`src/rtl/ota_trim_sar_ctrl.sv`:
```
// OTA offset-trim sequencer: powers the OTA, shorts its inputs and resolves the
// trim code MSB-first by successive approximation against the comparator.
module ota_trim_sar_ctrl #(
    parameter int TRIM_W        = 6,
    parameter int SETTLE_CYCLES = 16,
    parameter int SYNC_STAGES   = 2
) (
    input  logic              clk,
    input  logic              rst,
    input  logic              start_i,
    input  logic              cmp_i,
    input  logic              load_i,
    input  logic [TRIM_W-1:0] load_trim_i,
    input  logic              pwrdn_i,
    output logic              ota_en_o,
    output logic              in_short_o,
    output logic [TRIM_W-1:0] trim_o,
    output logic              busy_o,
    output logic              done_o,
    output logic              valid_o,
    output logic [1:0]        state_o
);

    localparam int CNT_W = (SETTLE_CYCLES > 2) ? $clog2(SETTLE_CYCLES) : 1;
    localparam int IDX_W = $clog2(TRIM_W);
    localparam logic [CNT_W-1:0] CNT_LAST = CNT_W'(SETTLE_CYCLES - 1);
    localparam logic [IDX_W-1:0] IDX_MSB  = IDX_W'(TRIM_W - 1);

    typedef enum logic [1:0] {
        S_IDLE = 2'd0,
        S_PWR  = 2'd1,
        S_BIT  = 2'd2,
        S_DONE = 2'd3
    } state_t;

    state_t                 state;
    logic [CNT_W-1:0]       cnt;
    logic [IDX_W-1:0]       bit_idx;
    logic [SYNC_STAGES-1:0] sync_q;
    logic                   cmp_s;
    logic [TRIM_W-1:0]      bit_code;

    assign state_o = state;
    assign cmp_s   = sync_q[SYNC_STAGES-1];

    always_ff @(posedge clk) begin
        if (rst) begin
            sync_q <= '0;
        end else begin
            sync_q <= {sync_q[SYNC_STAGES-2:0], cmp_i};
        end
    end

    // Code after resolving the current bit: drop it if the comparator says the
    // trial is too large, then raise the next lower bit as the new trial.
    always_comb begin
        bit_code = trim_o;
        if (cmp_s) begin
            bit_code[bit_idx] = 1'b0;
        end
        if (bit_idx != '0) begin
            bit_code[bit_idx - IDX_W'(1)] = 1'b1;
        end
    end

    always_ff @(posedge clk) begin
        if (rst) begin
            state      <= S_IDLE;
            cnt        <= '0;
            bit_idx    <= '0;
            trim_o     <= '0;
            ota_en_o   <= 1'b0;
            in_short_o <= 1'b0;
            busy_o     <= 1'b0;
            done_o     <= 1'b0;
            valid_o    <= 1'b0;
        end else begin
            case (state)
                S_IDLE: begin
                    if (start_i) begin
                        state      <= S_PWR;
                        ota_en_o   <= 1'b1;
                        in_short_o <= 1'b1;
                        busy_o     <= 1'b1;
                        valid_o    <= 1'b0;
                        trim_o     <= '0;
                        cnt        <= '0;
                    end else if (load_i) begin
                        trim_o   <= load_trim_i;
                        valid_o  <= 1'b0;
                        ota_en_o <= 1'b1;
                    end else if (pwrdn_i) begin
                        ota_en_o <= 1'b0;
                        valid_o  <= 1'b0;
                    end
                end
                S_PWR: begin
                    if (cnt == CNT_LAST) begin
                        cnt              <= '0;
                        bit_idx          <= IDX_MSB;
                        trim_o[TRIM_W-1] <= 1'b1;
                        state            <= S_BIT;
                    end else begin
                        cnt <= cnt + CNT_W'(1);
                    end
                end
                S_BIT: begin
                    if (cnt == CNT_LAST) begin
                        trim_o <= bit_code;
                        cnt    <= '0;
                        if (bit_idx != '0) begin
                            bit_idx <= bit_idx - IDX_W'(1);
                        end else begin
                            state      <= S_DONE;
                            in_short_o <= 1'b0;
                            busy_o     <= 1'b0;
                            done_o     <= 1'b1;
                            valid_o    <= 1'b1;
                        end
                    end else begin
                        cnt <= cnt + CNT_W'(1);
                    end
                end
                S_DONE: begin
                    done_o <= 1'b0;
                    state  <= S_IDLE;
                end
                default: state <= S_IDLE;
            endcase
        end
    end

endmodule

```
`config.mk`:
```
export PLATFORM = asap7
export DESIGN_NAME = ota_trim_sar_ctrl
export DESIGN_NICKNAME = d
export VERILOG_FILES = /design/src/rtl/ota_trim_sar_ctrl.sv
export SDC_FILE = /design/constraint.sdc
export NUM_CORES = 1
export LEC_CHECK = 0
export ABC_AREA = 1
export BUFFER_PORTS_ARGS = -buffer_cell BUFx2_ASAP7_75t_R
export CAP_MARGIN = 20
export CORE_ASPECT_RATIO = 1.75
export CORE_MARGIN = 1.2
export CORE_UTILIZATION = 50
export CORNER = BC
export CTS_BUF_LIST = BUFx16f_ASAP7_75t_R
export DETAILED_ROUTE_END_ITERATION = 12
export PLACE_DENSITY = 0.73
export SLEW_MARGIN = 10
export SYNTH_ARGS = -nofsm -noshare
export SYNTH_HDL_FRONTEND = slang
export SYNTH_SLANG_ARGS = --single-unit
```
`constraint.sdc`:
```
# times in ps, capacitances in fF
create_clock -name clk -period 290 [get_ports clk]
set_clock_uncertainty 20 [all_clocks]
set_input_delay 43.5 -clock clk [delete_from_list [all_inputs] [get_ports clk]]
set_output_delay 43.5 -clock clk [all_outputs]
set_load 2 [all_outputs]
```
`asap7_excerpts/config.mk`:
```
# From asap7/config.mk (excerpt)
# A value set with ?= is a default, which the design's own settings replace.
export DONT_USE_CELLS          = *x1p*_ASAP7* *xp*_ASAP7*
export DONT_USE_CELLS          += SDF* ICG*
export IO_PLACER_H             ?= M4
export IO_PLACER_V             ?= M5
export PLACE_DENSITY ?= 0.60
export MIN_ROUTING_LAYER       ?= M2
export MIN_CLK_ROUTING_LAYER   ?= M4
export MAX_ROUTING_LAYER       ?= M7
```
`asap7_excerpts/tech.lef`:
```
# From asap7/lef/asap7_tech_1x_201209.lef (excerpt)
LAYER M2
  TYPE ROUTING ;
  DIRECTION HORIZONTAL ;
  WIDTH 0.018 ;
  PITCH 0.045 0.036 ;
END M2
LAYER M3
  TYPE ROUTING ;
  DIRECTION VERTICAL ;
  PITCH 0.036 ;
  WIDTH 0.018 ;
END M3
LAYER M4
  TYPE ROUTING ;
  DIRECTION HORIZONTAL ;
  PITCH 0.048 ;
  WIDTH 0.024 ;
END M4
LAYER M5
  TYPE ROUTING ;
  DIRECTION VERTICAL ;
  PITCH 0.048 ;
  WIDTH 0.024 ;
END M5
LAYER M6
  TYPE ROUTING ;
  DIRECTION HORIZONTAL ;
  PITCH 0.064 ;
  WIDTH 0.032 ;
END M6
LAYER M7
  TYPE ROUTING ;
  DIRECTION VERTICAL ;
  PITCH 0.064 ;
  WIDTH 0.032 ;
  TYPE ROUTING ;
  DIRECTION VERTICAL ;
END M7
# From asap7/lef/asap7sc7p5t_28_R_1x_220121a.lef (excerpt)
SITE asap7sc7p5t
  CLASS CORE ;
  SIZE 0.054 BY 0.270 ;
END asap7sc7p5t
```
`asap7_excerpts/setRC.tcl`:
```
# From asap7/setRC.tcl (excerpt)
# Resistance in kohm and capacitance in fF, per um of wire. Final timing uses extracted values instead.
set_layer_rc -layer M2 -resistance 4.62311E-02 -capacitance 1.84542E-01
set_layer_rc -layer M3 -resistance 3.63251E-02 -capacitance 1.53955E-01
set_layer_rc -layer M4 -resistance 2.03083E-02 -capacitance 1.89434E-01
set_layer_rc -layer M5 -resistance 1.93005E-02 -capacitance 1.71593E-01
set_layer_rc -layer M6 -resistance 1.18619E-02 -capacitance 1.76146E-01
set_layer_rc -layer M7 -resistance 1.25311E-02 -capacitance 1.47030E-01
set_wire_rc -signal -resistance 3.23151E-02 -capacitance 1.73323E-01
set_wire_rc -clock -resistance 5.13971E-02 -capacitance 1.44549E-01
```
`asap7_excerpts/cells.lib`:
```
/* An excerpt, not the whole library; the values are those that the flow read. It holds, for a
   selection of cell families, the type with the most total area after synthesis of run 1. It also
   covers part of the worst setup path after layout of run 1. Delay tables are given for some arcs
   of that path, cut to the rows and columns near its slews and loads. Where several tables fit an
   arc's edges, the slowest sets its delay; tables that set no delay on this path are left out. The
   other tables are samples, cut to their first index points. Units and nominal conditions, the same
   in each file, are given once. Everything else is left out. */
/* asap7/lib/NLDM/asap7sc7p5t_AO_RVT_FF_nldm_211120.lib.gz */
library (asap7sc7p5t_AO_RVT_FF_nldm_211120) {
  delay_model : table_lookup;
  capacitive_load_unit (1,ff);
  leakage_power_unit : "1pW";
  time_unit : "1ps";
  voltage_unit : "1V";
  nom_temperature : 0;
  nom_voltage : 0.77;
  operating_conditions (PVT_0P77V_0C) {
    process : 1;
    temperature : 0;
    voltage : 0.77;
  }
  lu_table_template (delay_template_7x7_x1) {
    variable_1 : input_net_transition;
    variable_2 : total_output_net_capacitance;
  }
  cell (AOI21x1_ASAP7_75t_R) {
    area : 0.11664;
    leakage_power () {
      value : 80.7926;
    }
    pin (Y) {
      direction : output;
      function : "(!A1 * !B) + (!A2 * !B)";
      timing () {
        related_pin : "B";
        timing_sense : negative_unate;
        timing_type : combinational;
        when : "(A1 * !A2)";
        cell_fall (delay_template_7x7_x1) {
          index_1 ("20, 40, 80");
          index_2 ("1.44, 2.88, 5.76, 11.52");
          values ( \
            "10.2935, 13.6661, 19.081, 29.1646", \
            "13.1575, 17.6704, 24.6527, 35.6503", \
            "16.8531, 22.5878, 32.0359, 46.455" \
          );
        }
      }
    }
    pin (A1) {
      direction : input;
      capacitance : 1.23979;
    }
    pin (A2) {
      direction : input;
      capacitance : 1.08977;
    }
    pin (B) {
      direction : input;
      capacitance : 1.24162;
    }
  }
}
/* asap7/lib/NLDM/asap7sc7p5t_INVBUF_RVT_FF_nldm_220122.lib.gz */
library (asap7sc7p5t_INVBUF_RVT_FF_nldm_211120) {
  lu_table_template (delay_template_7x7_x1) {
    variable_1 : input_net_transition;
    variable_2 : total_output_net_capacitance;
  }
  cell (INVx6_ASAP7_75t_R) {
    area : 0.11664;
    pin (Y) {
      direction : output;
      function : "!A";
      timing () {
        related_pin : "A";
        timing_sense : negative_unate;
        timing_type : combinational;
        cell_rise (delay_template_7x7_x1) {
          index_1 ("40, 80");
          index_2 ("5.76, 11.52");
          values ( \
            "12.6889, 17.5425", \
            "16.9964, 23.512" \
          );
        }
      }
    }
    pin (A) {
      direction : input;
      capacitance : 3.86653;
    }
  }
}
/* asap7/lib/NLDM/asap7sc7p5t_SIMPLE_RVT_FF_nldm_211120.lib.gz */
library (asap7sc7p5t_SIMPLE_RVT_FF_nldm_250407) {
  lu_table_template (delay_template_7x7) {
    variable_1 : input_net_transition;
    variable_2 : total_output_net_capacitance;
  }
  cell (NAND2x2_ASAP7_75t_R) {
    area : 0.1458;
    pin (Y) {
      direction : output;
      function : "(!A) + (!B)";
      timing () {
        related_pin : "B";
        timing_sense : negative_unate;
        timing_type : combinational;
        cell_fall (delay_template_7x7) {
          index_1 ("5, 10, 20");
          index_2 ("2.88, 5.76");
          values ( \
            "6.74077, 9.7204", \
            "8.18775, 11.2237", \
            "10.1078, 13.9841" \
          );
        }
      }
    }
    pin (A) {
      direction : input;
      capacitance : 2.09909;
    }
    pin (B) {
      direction : input;
      capacitance : 2.22176;
    }
  }
  cell (NOR2x1_ASAP7_75t_R) {
    area : 0.08748;
    cell_leakage_power : 45.8729;
    leakage_power () {
      value : 45.8729;
    }
    pin (Y) {
      direction : output;
      function : "(!A * !B)";
    }
    pin (A) {
      direction : input;
      capacitance : 1.08944;
    }
    pin (B) {
      direction : input;
      capacitance : 1.10419;
    }
  }
  cell (NOR2x2_ASAP7_75t_R) {
    area : 0.1458;
    pin (Y) {
      direction : output;
      function : "(!A * !B)";
      timing () {
        related_pin : "B";
        timing_sense : negative_unate;
        timing_type : combinational;
        cell_fall (delay_template_7x7) {
          index_1 ("5, 10, 20");
          index_2 ("5.76, 11.52, 23.04");
          values ( \
            "11.1926, 17.9782, 31.4243", \
            "12.7118, 19.545, 33.0224", \
            "15.7468, 22.679, 36.2024" \
          );
        }
      }
    }
    pin (A) {
      direction : input;
      capacitance : 2.10831;
    }
    pin (B) {
      direction : input;
      capacitance : 2.22658;
    }
  }
  cell (OR2x2_ASAP7_75t_R) {
    area : 0.08748;
    pin (Y) {
      direction : output;
      function : "(A) + (B)";
      timing () {
        related_pin : "B";
        timing_sense : positive_unate;
        timing_type : combinational;
        cell_fall (delay_template_7x7) {
          index_1 ("10, 20");
          index_2 ("1.44, 2.88, 5.76");
          values ( \
            "17.7157, 20.1673, 24.2669", \
            "20.7449, 23.1828, 27.2918" \
          );
        }
      }
    }
    pin (A) {
      direction : input;
      capacitance : 0.574119;
    }
    pin (B) {
      direction : input;
      capacitance : 0.572042;
    }
  }
}
/* asap7/lib/NLDM/asap7sc7p5t_SEQ_RVT_FF_nldm_220123.lib */
library (asap7sc7p5t_SEQ_RVT_FF_nldm_220123) {
  lu_table_template (delay_template_7x7) {
    variable_1 : input_net_transition;
    variable_2 : total_output_net_capacitance;
  }
  power_lut_template (passive_power_template_7x1) {
    variable_1 : input_transition_time;
  }
  cell (DFFHQNx1_ASAP7_75t_R) {
    area : 0.2916;
    leakage_power () {
      value : 150.698;
    }
    pin (QN) {
      direction : output;
      function : "IQN";
      timing () {
        related_pin : "CLK";
        timing_sense : non_unate;
        timing_type : rising_edge;
        cell_fall (delay_template_7x7) {
          index_1 ("5, 10");
          index_2 ("5.76, 11.52, 23.04");
          values ( \
            "50.4255, 65.2031, 92.4605", \
            "51.954, 66.7169, 93.9906" \
          );
        }
      }
    }
    pin (CLK) {
      direction : input;
      capacitance : 0.52201;
      internal_power () {
        when : "(!D * !QN)";
        fall_power (passive_power_template_7x1) {
          index_1 ("5, 10, 20");
          values ( \
            "0.729938, 0.724046, 0.718802" \
          );
        }
      }
    }
    pin (D) {
      direction : input;
      capacitance : 0.62135;
    }
    ff (IQN,IQNN) {
      clocked_on : "CLK";
      next_state : "!D";
    }
  }
}
```
Cells and area after synthesis of run 1, for the excerpt's cell types
{"cell_type": "DFFHQNx1", "count": 21, "total_area_um2": 6.124}
{"cell_type": "AOI21x1", "count": 23, "total_area_um2": 2.683}
{"cell_type": "NOR2x1", "count": 23, "total_area_um2": 2.012}
{"cell_type": "NOR2x2", "count": 3, "total_area_um2": 0.437}
{"cell_type": "NAND2x2", "count": 2, "total_area_um2": 0.292}
{"cell_type": "INVx6", "count": 1, "total_area_um2": 0.117}
{"cell_type": "OR2x2", "count": 1, "total_area_um2": 0.087}
{"cell_type": "types not in the excerpt (23)", "count": 104, "total_area_um2": 9.623}
{"cell_type": "total", "count": 178, "total_area_um2": 21.374}

Worst setup path after layout of run 1, arc by arc
Loads are pin plus wire capacitance. Wire resistance can move a delay away from a plain table lookup.
{"block": "layout_launch", "path_kind": "reg2reg", "launch_clock_arrival_ps": 28.3}
{"cell_type": "DFFHQNx1", "arc": "CLK->QN", "edges": "rise->fall", "input_wire_delay_ps": 0.0, "in_slew_ps": 8.5, "output_load_fF": 8.13, "cell_delay_ps": 57.3, "out_arrival_ps": 85.6}
{"cell_type": "INVx6", "arc": "A->Y", "edges": "fall->rise", "input_wire_delay_ps": 0.6, "in_slew_ps": 51.6, "output_load_fF": 7.34, "cell_delay_ps": 15.1, "out_arrival_ps": 101.2}
{"cell_type": "NOR2x2", "arc": "B->Y", "edges": "rise->fall", "input_wire_delay_ps": 0.8, "in_slew_ps": 19.7, "output_load_fF": 12.73, "cell_delay_ps": 23.0, "out_arrival_ps": 125.0}
{"cell_type": "INVx4", "arc": "A->Y", "edges": "fall->rise", "input_wire_delay_ps": 1.4, "in_slew_ps": 47.0, "output_load_fF": 8.08, "cell_delay_ps": 18.3, "out_arrival_ps": 144.7}
{"cell_type": "AOI21x1", "arc": "B->Y", "edges": "rise->fall", "input_wire_delay_ps": 0.6, "in_slew_ps": 24.2, "output_load_fF": 4.35, "cell_delay_ps": 17.2, "out_arrival_ps": 162.6}
{"cell_type": "INVx3", "arc": "A->Y", "edges": "fall->rise", "input_wire_delay_ps": 0.5, "in_slew_ps": 35.6, "output_load_fF": 3.86, "cell_delay_ps": 13.3, "out_arrival_ps": 176.4}
{"cell_type": "NAND2x2", "arc": "B->Y", "edges": "rise->fall", "input_wire_delay_ps": 0.3, "in_slew_ps": 16.8, "output_load_fF": 4.34, "cell_delay_ps": 11.2, "out_arrival_ps": 188.0}
{"cell_type": "OR2x2", "arc": "B->Y", "edges": "fall->fall", "input_wire_delay_ps": 0.3, "in_slew_ps": 17.1, "output_load_fF": 1.19, "cell_delay_ps": 19.4, "out_arrival_ps": 207.7}
{"cell_type": "AOI21x1", "arc": "A2->Y", "edges": "fall->rise", "input_wire_delay_ps": 0.1, "in_slew_ps": 7.5, "output_load_fF": 0.68, "cell_delay_ps": 8.0, "out_arrival_ps": 215.8}
{"block": "layout_capture", "t_arrival_ps": 215.9, "required_ps": 287.9, "slack_ps": 72.0}

==> results.py, run 1 <==
metrics = {
    "route": {
        "num_vias": 1456,
        "drc": 0,
        "wl_um": 409,
        "avgRoutedWirePerCell_um": 1.567,
        "drt_iter0_drc": 36,
        "ant_nets": 0,
        "vias_per_cell": 5.579,
        "drt_first_pass_iters": 4,
    },
    "setup_path": {
        "path_max_fanout": 11,
        "end_kind": "register",
        "cp-start-kind": "register",
        "crit_type": "register to register",
        "critical_path.startpoint": "state_o[0]",
        "regToRegStartpoint": "state_o[0]",
        "worstPathRequired_ps": 288,
        "worstPathArrival_ps": 216,
    },
    "clock_tree": {
        "cts_sinks": 21,
        "cts_made_buffers": 3,
        "htreeDepth": 1,
        "cts-hold-fix-buffers": 0,
        "clock_latency_ps": 29,
        "post-cts-setup-buffer-count": 0,
        "cts_tree": "done",
        "ctsResizeCount": 0,
        "cts.path.max_buffers": 2,
        "cts_root_buf": "BUFx16f",
        "path_clk_slew_ps": 9,
    },
    "synthesis": {
        "netlist_area_um2": 21.37,
        "synth_area_leader_cell": "DFFHQNx1",
        "yosysTopAreaCellShare_pct": 28.65,
        "ys_seq_area_share_pct": 28.65,
        "syn_nets": 190,
        "synth_cells": 178,
        "ys_types": 30,
        "synth.avg_cell_area_um2": 0.1201,
        "ys_ff_latch": 21,
        "ys_warn_count": 1,
        "yosys-top-cells-area": "DFFHQNx1, AOI21x1, NOR2x1, OAI21x1, NAND2x1",
    },
    "timing": {
        "fin_ws_ps": 72.03,
        "rsz0062_at_grt": "no",
        "finalHoldViolCount": 0,
        "period_minus_slack_ps": 218.0,
        "relSlewSlack_pct": 70.02,
        "slew_violations": 0,
        "finalCritPeriodShare_pct": 75.16,
        "timing.fmax_mhz": 4588,
        "finalSetupViolCount": 0,
        "tightest_slew_ps": 95.92,
        "finalSetupTns_ps": 0,
    },
    "placed_design": {
        "dp_hpwl_um": 346.8,
        "dpl_worst_slack_ps": 73.31,
        "gp_congestion": 0.4918,
        "io_buffers": 24,
    },
    "hold_path": {
        "min_from": "cmp_i",
        "hold_class": "primary input to register",
    },
    "global_routing": {
        "grt_max_degree": 13,
        "grt_usage_pct": 6.756,
        "overflow": 0,
        "grt_pass1_vias": 1508,
        "grt_pass1_wl_um": 691,
    },
    "power_and_ir_drop": {
        "peakVddDrop_mv": 10.91,
        "power.density_mw_per_mm2": 28300,
        "power_leakage_nw": 14.70,
    },
    "floorplanning": {
        "fp.coreArea_um2": 40.68,
        "dieArea_um2": 81.12,
        "initial_core_util_pct": 52.54,
        "die_w_um": 7.342,
        "fp.dieH_um": 11.05,
        "ioPinCount": 25,
        "rows": 31,
    },
    "layout": {
        "area_growth_pct": 17.87,
        "drive_above_1_share_pct": 27.64,
        "diodes": 0,
        "final_nets": 212,
        "nFillCells": 243,
    },
    "job": {
        "cap_violations": 0,
    },
    "run_status": {
        "status": "finished, final reports clean",
    },
}
routing by layer:
metal | track usage, % | up-vias | part of all wire [%] | wire length (um)
M7 | 0 | - | 0 | 0
M6 | 0 | 0 | 0 | 0
M5 | 1.418 | 0 | 1.7 | 7
M4 | 2.081 | 12 | 6.8 | 28
M3 | 16.59 | 54 | 59 | 240
M2 | 11.87 | 782 | 32 | 132
M1 | - | 608 | - | -
synthesized netlist by cell type:
library cell / n
BUFx8: 1
XOR2x1: 1
OAI21x1: 17
AND4x1: 1
OA211x2: 1
OA21x2: 5
NAND3x1: 5
NAND2x2: 2
NOR2x1: 23
AOI21x1: 23
NOR3x1: 2
INVx4: 1
OR3x1: 1
NAND3x2: 1
INVx2: 1
NAND2x1: 16
BUFx2: 4
OR2x2: 1
INVx6: 1
AO21x1: 4
AND3x1: 5
OR4x1: 1
AO21x2: 1
BUFx6f: 2
AND2x2: 7
NOR2x2: 3
DFFHQNx1: 21
INVx1: 24
INVx3: 2
OR3x4: 1
cell type report:
cell class              count  area (um^2)  share of cell area [%]
clock buffers               3       0.9623                   3.819
multi-input cells         121        13.03                   51.74
inverters                  29        1.458                   5.787
well taps                  62        1.808                   7.176
repair buffers             24        1.750                   6.944
clock inverters             1      0.05832                  0.2315
flip-flops and latches     21        6.124                   24.31
path summary, 6_finish.rpt:
check	depth (start not counted)	end	slack, ps
setup / recovery	8	state_o[0]	72
hold / removal	2	sync_q[0]	7
setup reg to reg	8	state_o[0]	72
hold reg to reg	1	sync_q[1]	14
where the power goes:
part | switching (mW) | internal, mW
Combinational | 0.231 | 0.144
Sequential | 0.0314 | 0.166
Clock | 0.0445 | 0.0956
Total | 0.307 | 0.406
critical path, cell delays in order (launching register included):
cell      delay, ps
DFFHQNx1         57
INVx6            15
NOR2x2           23
INVx4            18
AOI21x1          17
INVx3            13
NAND2x2          11
OR2x2            19
AOI21x1           8
stage by stage:
step | util, % | instance area [um^2] | hold WS [ps] | total power [mW] | std cells
final | 61.94 | 25.19 | 6.968 | 0.7131 | 261
after global routing | 61.94 | 25.19 | 6.773 | 0.7399 | 261
after CTS | 61.94 | 25.19 | 6.631 | 0.7174 | 261
after detailed placement | 59.43 | 24.17 | 13.49 | 0.5778 | 257
after global placement | 59.43 | 24.17 | 13.08 | 0.5726 | 257
after floorplan | - | 21.37 | 12.84 | 0.5280 | 178
placed cells by master (no fill, tap or decap):
cell      instances
OA21x2            5
BUFx16f           3
AND2x2            7
NAND3x1           5
BUFx2            24
NAND2x1          16
NAND2x2           2
INVx1            24
AO21x1            4
NOR3x1            2
OR2x2             1
NOR2x2            3
AND4x1            1
OAI21x1          17
XOR2x1            1
INVx4             1
OR4x1             1
OA211x2           1
INVx2             2
OR3x4             1
OR3x1             1
NOR2x1           23
INVx6             1
DFFHQNx1         21
AND3x1            5
NAND3x2           1
AOI21x1          23
INVx3             2
AO21x2            1
flip-flops by register name, summed over array words and instances, names as in the netlist:
signal	count
done_o	1
trim_o	6
ota_en_o	1
sync_q	2
cnt	4
valid_o	1
state_o	2
bit_idx	3
busy_o	1
logic make-up (layout without fill, tap and decap cells):
logic type	Yosys count	count (layout)	synth area share, %
buffers and inverters	36	57	10.37
and+or+nand+nor	69	69	33.29
AOI/OAI and AO/OA	51	51	26.88
DFF	21	21	28.65
xor gates and xnor gates	1	1	0.8186
(Power assumes the default switching activity.)
==> inputs of run 2 (changes only) <==
Settings changed: PLACE_DENSITY 0.73 to 0.76.
Clock period 290 ps to 175 ps, I/O delays scaled along.
==> run 2 against run 1 <==
The flow now finishes with violations (negative setup slack). Flip-flop and latch count did not move. Cell count rose by 13%. Worst setup slack got worse by 76 ps. Critical endpoint is now state_o[0]. Largest cell class unchanged. Largest power group unchanged.
==> results.py, run 2 (synthesized netlist as in run 1, its figures left out) <==
metrics = {
    "run_status": {
        "status": "finished with violations",
        "violations": "negative setup slack",
    },
    "placed_design": {
        "dp_hpwl_um": 372.9,
        "io_buffers": 24,
        "gp_congestion": 0.5318,
        "place_inst": 287,
        "dpl_worst_slack_ps": -4.670,
    },
    "route": {
        "wl_um": 439,
        "ant_nets": 0,
        "num_vias": 1669,
        "avgRoutedWirePerCell_um": 1.493,
        "vias_per_cell": 5.677,
        "drt_iter0_drc": 15,
        "drt_first_pass_iters": 2,
        "drc": 0,
    },
    "global_routing": {
        "overflow": 0,
        "grt_pass1_wl_um": 755,
        "grt_max_degree": 12,
        "grt_usage_pct": 7.331,
        "grt_pass1_vias": 1669,
    },
    "power_and_ir_drop": {
        "power.density_mw_per_mm2": 47450,
        "peakVddDrop_mv": 17.80,
        "total_power_mw": 1.357,
        "power_leakage_nw": 18.87,
    },
    "layout": {
        "final_nets": 245,
        "final_common_cell": "BUFx3",
        "largestRegisters": "trim_o (6), cnt (4), bit_idx (3)",
        "diodes": 0,
        "drive_above_1_share_pct": 39.22,
        "layout.cells.non_filler": 294,
        "largest_register_ffs": 6,
        "top_register": "trim_o",
        "nFillCells": 195,
        "mostFrequentLayoutCells": "BUFx3, BUFx2, INVx1, AOI21x1, NOR2x1",
        "area_growth_pct": 33.77,
    },
    "setup_path": {
        "max_stage_delay_ps": 54,
        "cp-start-kind": "register",
        "worstPathRequired_ps": 129,
        "crit_type": "register to output port",
        "critical_path.cell_chain": "INVx6 -> BUFx6f -> BUFx6f -> BUFx6f",
        "worstPathArrival_ps": 132,
        "end_kind": "output port",
        "path_max_fanout": 4,
        "path_buf_inv": 4,
        "crit_slowest_cell": "DFFHQNx2",
        "cp_top_family": "flip-flops",
        "path_common_cell": "BUFx6f",
    },
    "job": {
        "cap_violations": 0,
    },
    "floorplanning": {
        "ioPinCount": 25,
        "initial_core_util_pct": 52.54,
        "fp.dieH_um": 11.05,
        "dieArea_um2": 81.12,
        "fp.coreArea_um2": 40.68,
        "die_w_um": 7.342,
        "rows": 31,
    },
    "timing": {
        "finalSetupViolCount": 7,
        "fin_ws_ps": -3.663,
        "tightest_slew_ps": 45.48,
        "timing.fmax_mhz": 5597,
        "finalCritPeriodShare_pct": 102.1,
        "slew_violations": 0,
        "relSlewSlack_pct": 85.79,
        "period_minus_slack_ps": 178.7,
        "finalHoldViolCount": 0,
        "rsz0062_at_grt": "yes",
    },
    "clock_tree": {
        "cts_root_buf": "BUFx16f",
        "cts_sinks": 21,
        "cts_made_buffers": 3,
        "clock_latency_ps": 29,
        "htreeDepth": 1,
        "cts_tree": "done",
        "cts.path.max_buffers": 2,
        "path_clk_slew_ps": 9,
    },
    "hold_path": {
        "hold_class": "primary input to register",
    },
}
==> run 2: changes by cell type in the layout (fill, tap and decap cells not counted) <==
cell / change
BUFx6f: +8
BUFx3: +25
INVx2: +1
DFFHQNx1: -2
DFFHQNx2: +2
INVx1: -1
==> run 2: path summary, 6_finish.rpt <==
kind	endpoint	from	slack (ps)	cells after the start
setup / recovery	state_o[0]	state_o[0]	-4	4
hold / removal	sync_q[0]	cmp_i	2	3
setup reg to reg	cnt[3]	state_o[0]	-3	5
hold reg to reg	sync_q[1]	sync_q[0]	13	1
==> run 2: repair_timing <==
action	4_1_cts	5_1_grt
pin swaps	2	4
endpoints found under the hold margin	1	0
hold buffers	1	0
gates resized for setup	7	4
setup buffers	1	1
setup endpoints to repair	7	18
==> run 2: cell type report <==
class                           count  area (um^2)  share of cell area, %
Clock buffer                        3       0.9623                  3.366
Clock inverter                      1      0.04374                 0.1530
Inverter                           29        1.487                  5.201
Multi-Input combinational cell    121        13.03                  45.59
Sequential cell                    21        6.153                  21.52
Tap cell                           62        1.808                  6.323
Timing Repair Buffer               57        5.103                  17.85
==> run 2: metrics by stage <==
stage	area, um^2	hold WS, ps	TNS (ps)	util, %
6_report	28.59	1.759	-13.66	70.29
2_1_floorplan	21.40	8.403	-94.27	-
4_1_cts	28.36	1.234	-8.212	69.71
3_3_place_gp	27.00	13.14	-4.686	66.38
3_5_place_dp	27.00	13.19	-26.31	66.38
5_1_grt	28.59	1.804	-75.24	70.29
==> run 2: per-layer routing <==
| layer | vias to the layer above | routed length [um] | GRT usage, % | share of wire, % |
|---|---|---|---|---|
| M6 | 0 | 0 | 0 | 0 |
| M1 | 674 | - | - | - |
| M3 | 73 | 268 | 17.91 | 61 |
| M4 | 22 | 25 | 1.708 | 5.7 |
| M5 | 0 | 16 | 2.381 | 3.6 |
| M7 | - | 0 | 0 | 0 |
| M2 | 900 | 129 | 12.72 | 29 |
==> run 2: where the power goes <==
part | internal (mW) | switching (mW)
sequential | 0.278 | 0.0369
combinational | 0.376 | 0.438
clock | 0.158 | 0.0707
==> run 2: worst reg2reg max path, stage delays in order (launching register included) <==
cell and delay [ps]:
DFFHQNx2 54, AND2x2 25, NAND2x1 19, NAND2x1 15, OAI21x1 11, AND4x1 23
==> inputs of run 3 (changes only) <==
Settings changed: MAX_ROUTING_LAYER set to M5.
==> run 3 against run 2 <==
Fmax increased by 1.2%. Via count decreased by 1.4%. Sequential share of layout area decreased by 0.16 points. The flow still finishes with violations (negative setup slack). Die area unchanged. Combinational power increased by 2%. Non-clock buffer count increased by 1. First-iteration DRC count increased by 27%. Register-to-register slack about the same. Clock-buffer cell count unchanged.
==> results.py, run 3 (synthesized netlist as in run 1, its figures left out) <==
metrics = {
    "global_routing": {
        "grt_max_degree": 12,
        "grt_pass1_wl_um": 725,
        "overflow": 0,
        "grt_usage_pct": 9.023,
        "grt_pass1_vias": 1609,
    },
    "route": {
        "wl_m4_um": 23,
        "drt_first_pass_iters": 2,
        "wl_um": 433,
        "ant_nets": 0,
        "wl_m2_um": 132,
        "num_vias": 1646,
        "route.top_layer_used": "M5",
        "vias_per_cell": 5.580,
        "drt_iter0_drc": 19,
        "drc": 0,
        "wl_m3_um": 256,
        "avgRoutedWirePerCell_um": 1.468,
    },
    "layout": {
        "drive_above_1_share_pct": 40.34,
        "diodes": 0,
        "nFillCells": 204,
        "top_register": "trim_o",
        "largest_register_ffs": 6,
        "final_common_cell": "BUFx3",
        "area_growth_pct": 34.79,
        "largestRegisters": "trim_o (6), cnt (4), bit_idx (3)",
        "final_area_um2": 28.81,
        "mostFrequentLayoutCells": "BUFx3, BUFx2, INVx1, AOI21x1, NOR2x1",
        "final_nets": 246,
    },
    "floorplanning": {
        "initial_core_util_pct": 52.54,
        "dieArea_um2": 81.12,
        "rows": 31,
        "ioPinCount": 25,
        "fp.dieH_um": 11.05,
        "fp.coreArea_um2": 40.68,
        "die_w_um": 7.342,
    },
    "setup_path": {
        "path_max_fanout": 4,
        "crit_path_end": "state_o[0]",
        "regToRegStartpoint": "state_o[0]",
        "worstPathArrival_ps": 176,
        "r2r_setup_slack_ps": -2,
        "crit_type": "register to register",
        "worstPathRequired_ps": 174,
        "critical_path.startpoint": "state_o[0]",
        "r2r-end": "state_o[0]",
        "worstRegToRegCells": 8,
        "cp-start-kind": "register",
        "end_kind": "register",
    },
    "placed_design": {
        "dp_hpwl_um": 372.1,
        "dpl_worst_slack_ps": -3.736,
        "placedInstanceArea_um2": 27.00,
        "io_buffers": 24,
        "gp_congestion": 0.5737,
    },
    "power_and_ir_drop": {
        "power.share.clock_pct": 16.6,
        "p_sw_share_pct": 40.28,
        "power.density_mw_per_mm2": 47560,
        "power_leakage_nw": 19.15,
        "power_frac_seq_pct": 23.0,
        "p_sw_uw": 551.9,
        "peakVddDrop_mv": 17.96,
        "p_comb_share_pct": 60.3,
        "p_int_uw": 818.2,
    },
    "timing": {
        "period_minus_slack_ps": 176.5,
        "fin_ws_ps": -1.528,
        "finalSetupViolCount": 3,
        "finalCritPeriodShare_pct": 100.9,
        "finalHoldViolCount": 0,
        "tightest_slew_ps": 47.50,
        "rsz0062_at_grt": "yes",
        "slew_violations": 0,
        "relSlewSlack_pct": 85.16,
        "timing.fmax_mhz": 5665,
    },
    "clock_tree": {
        "cts_sinks": 21,
        "cts_root_buf": "BUFx16f",
        "cts_tree": "done",
        "path_clk_slew_ps": 9,
        "cts_made_buffers": 3,
        "htreeDepth": 1,
        "cts.path.max_buffers": 2,
        "clock_latency_ps": 29,
    },
    "hold_path": {
        "hold_class": "primary input to register",
    },
    "run_status": {
        "violations": "negative setup slack",
        "status": "finished with violations",
    },
    "job": {
        "cap_violations": 0,
    },
}
[run 3: worst min-delay path by stage]
stage / from / endpoint / slack (ps) / depth (start not counted)
global placement: sync_q[0] / sync_q[1] / 13 / 1
global route: cmp_i / sync_q[0] / 1 / 3
detailed placement: sync_q[0] / sync_q[1] / 13 / 1
floorplan: cmp_i / sync_q[0] / 8 / 1
CTS: cmp_i / sync_q[0] / 1 / 3
finish: cmp_i / sync_q[0] / 2 / 3
[run 3: metrics by stage]
step           util [%]  hold WS (ps)  setup TNS (ps)  power [mW]  std cells
5_1_grt           70.82         1.129          -42.69       1.420        295
3_3_place_gp      66.38         13.14          -4.799       1.072        287
6_report          70.82         1.712          -3.705       1.370        295
4_1_cts           68.85         1.277         -0.5579       1.304        291
2_1_floorplan         -         8.403          -94.27      0.8768        178
3_5_place_dp      66.38         13.20          -19.62       1.079        287
[run 3: power groups by stage]
stage	clock [mW]	combinational [mW]	sequential, mW
floorplan	0	0.556	0.321
global placement	0	0.753	0.319
detailed placement	0	0.759	0.320
CTS	0.230	0.759	0.316
global route	0.235	0.867	0.319
finish	0.228	0.827	0.315
[run 3: what timing repair did]
item / CTS / global route
setup buffers: 0 / 4
endpoints found under the hold margin: 1 / 0
gates resized for setup: 1 / 9
hold buffers: 1 / 0
setup endpoints to repair: 2 / 16
pin swaps: 0 / 6
[run 3: worst max-delay path: stages, from the launching register on]
cell      delay [ps]
DFFHQNx2          55
INVx6             10
NOR2x2            11
INVx4              9
AOI21x1           13
INVx3             10
NAND2x2           10
OR2x2             19
AOI21x1            8
[run 3: routing by layer]
metal	track usage, %	vias up
M1	-	674
M2	12.53	881
M3	16.40	70
M4	1.601	21
M5	2.432	0
M6	-	0
M7	-	-
[run 3: area by class of cell]
type	count	area (um^2)	share of cell area, %
multi-input cells	121	13.28	46.10
flip-flops and latches	21	6.153	21.36
clock buffers	3	0.9623	3.340
inverters	29	1.487	5.162
repair buffers	58	5.074	17.61
clock inverters	1	0.04374	0.1518
well taps	62	1.808	6.275
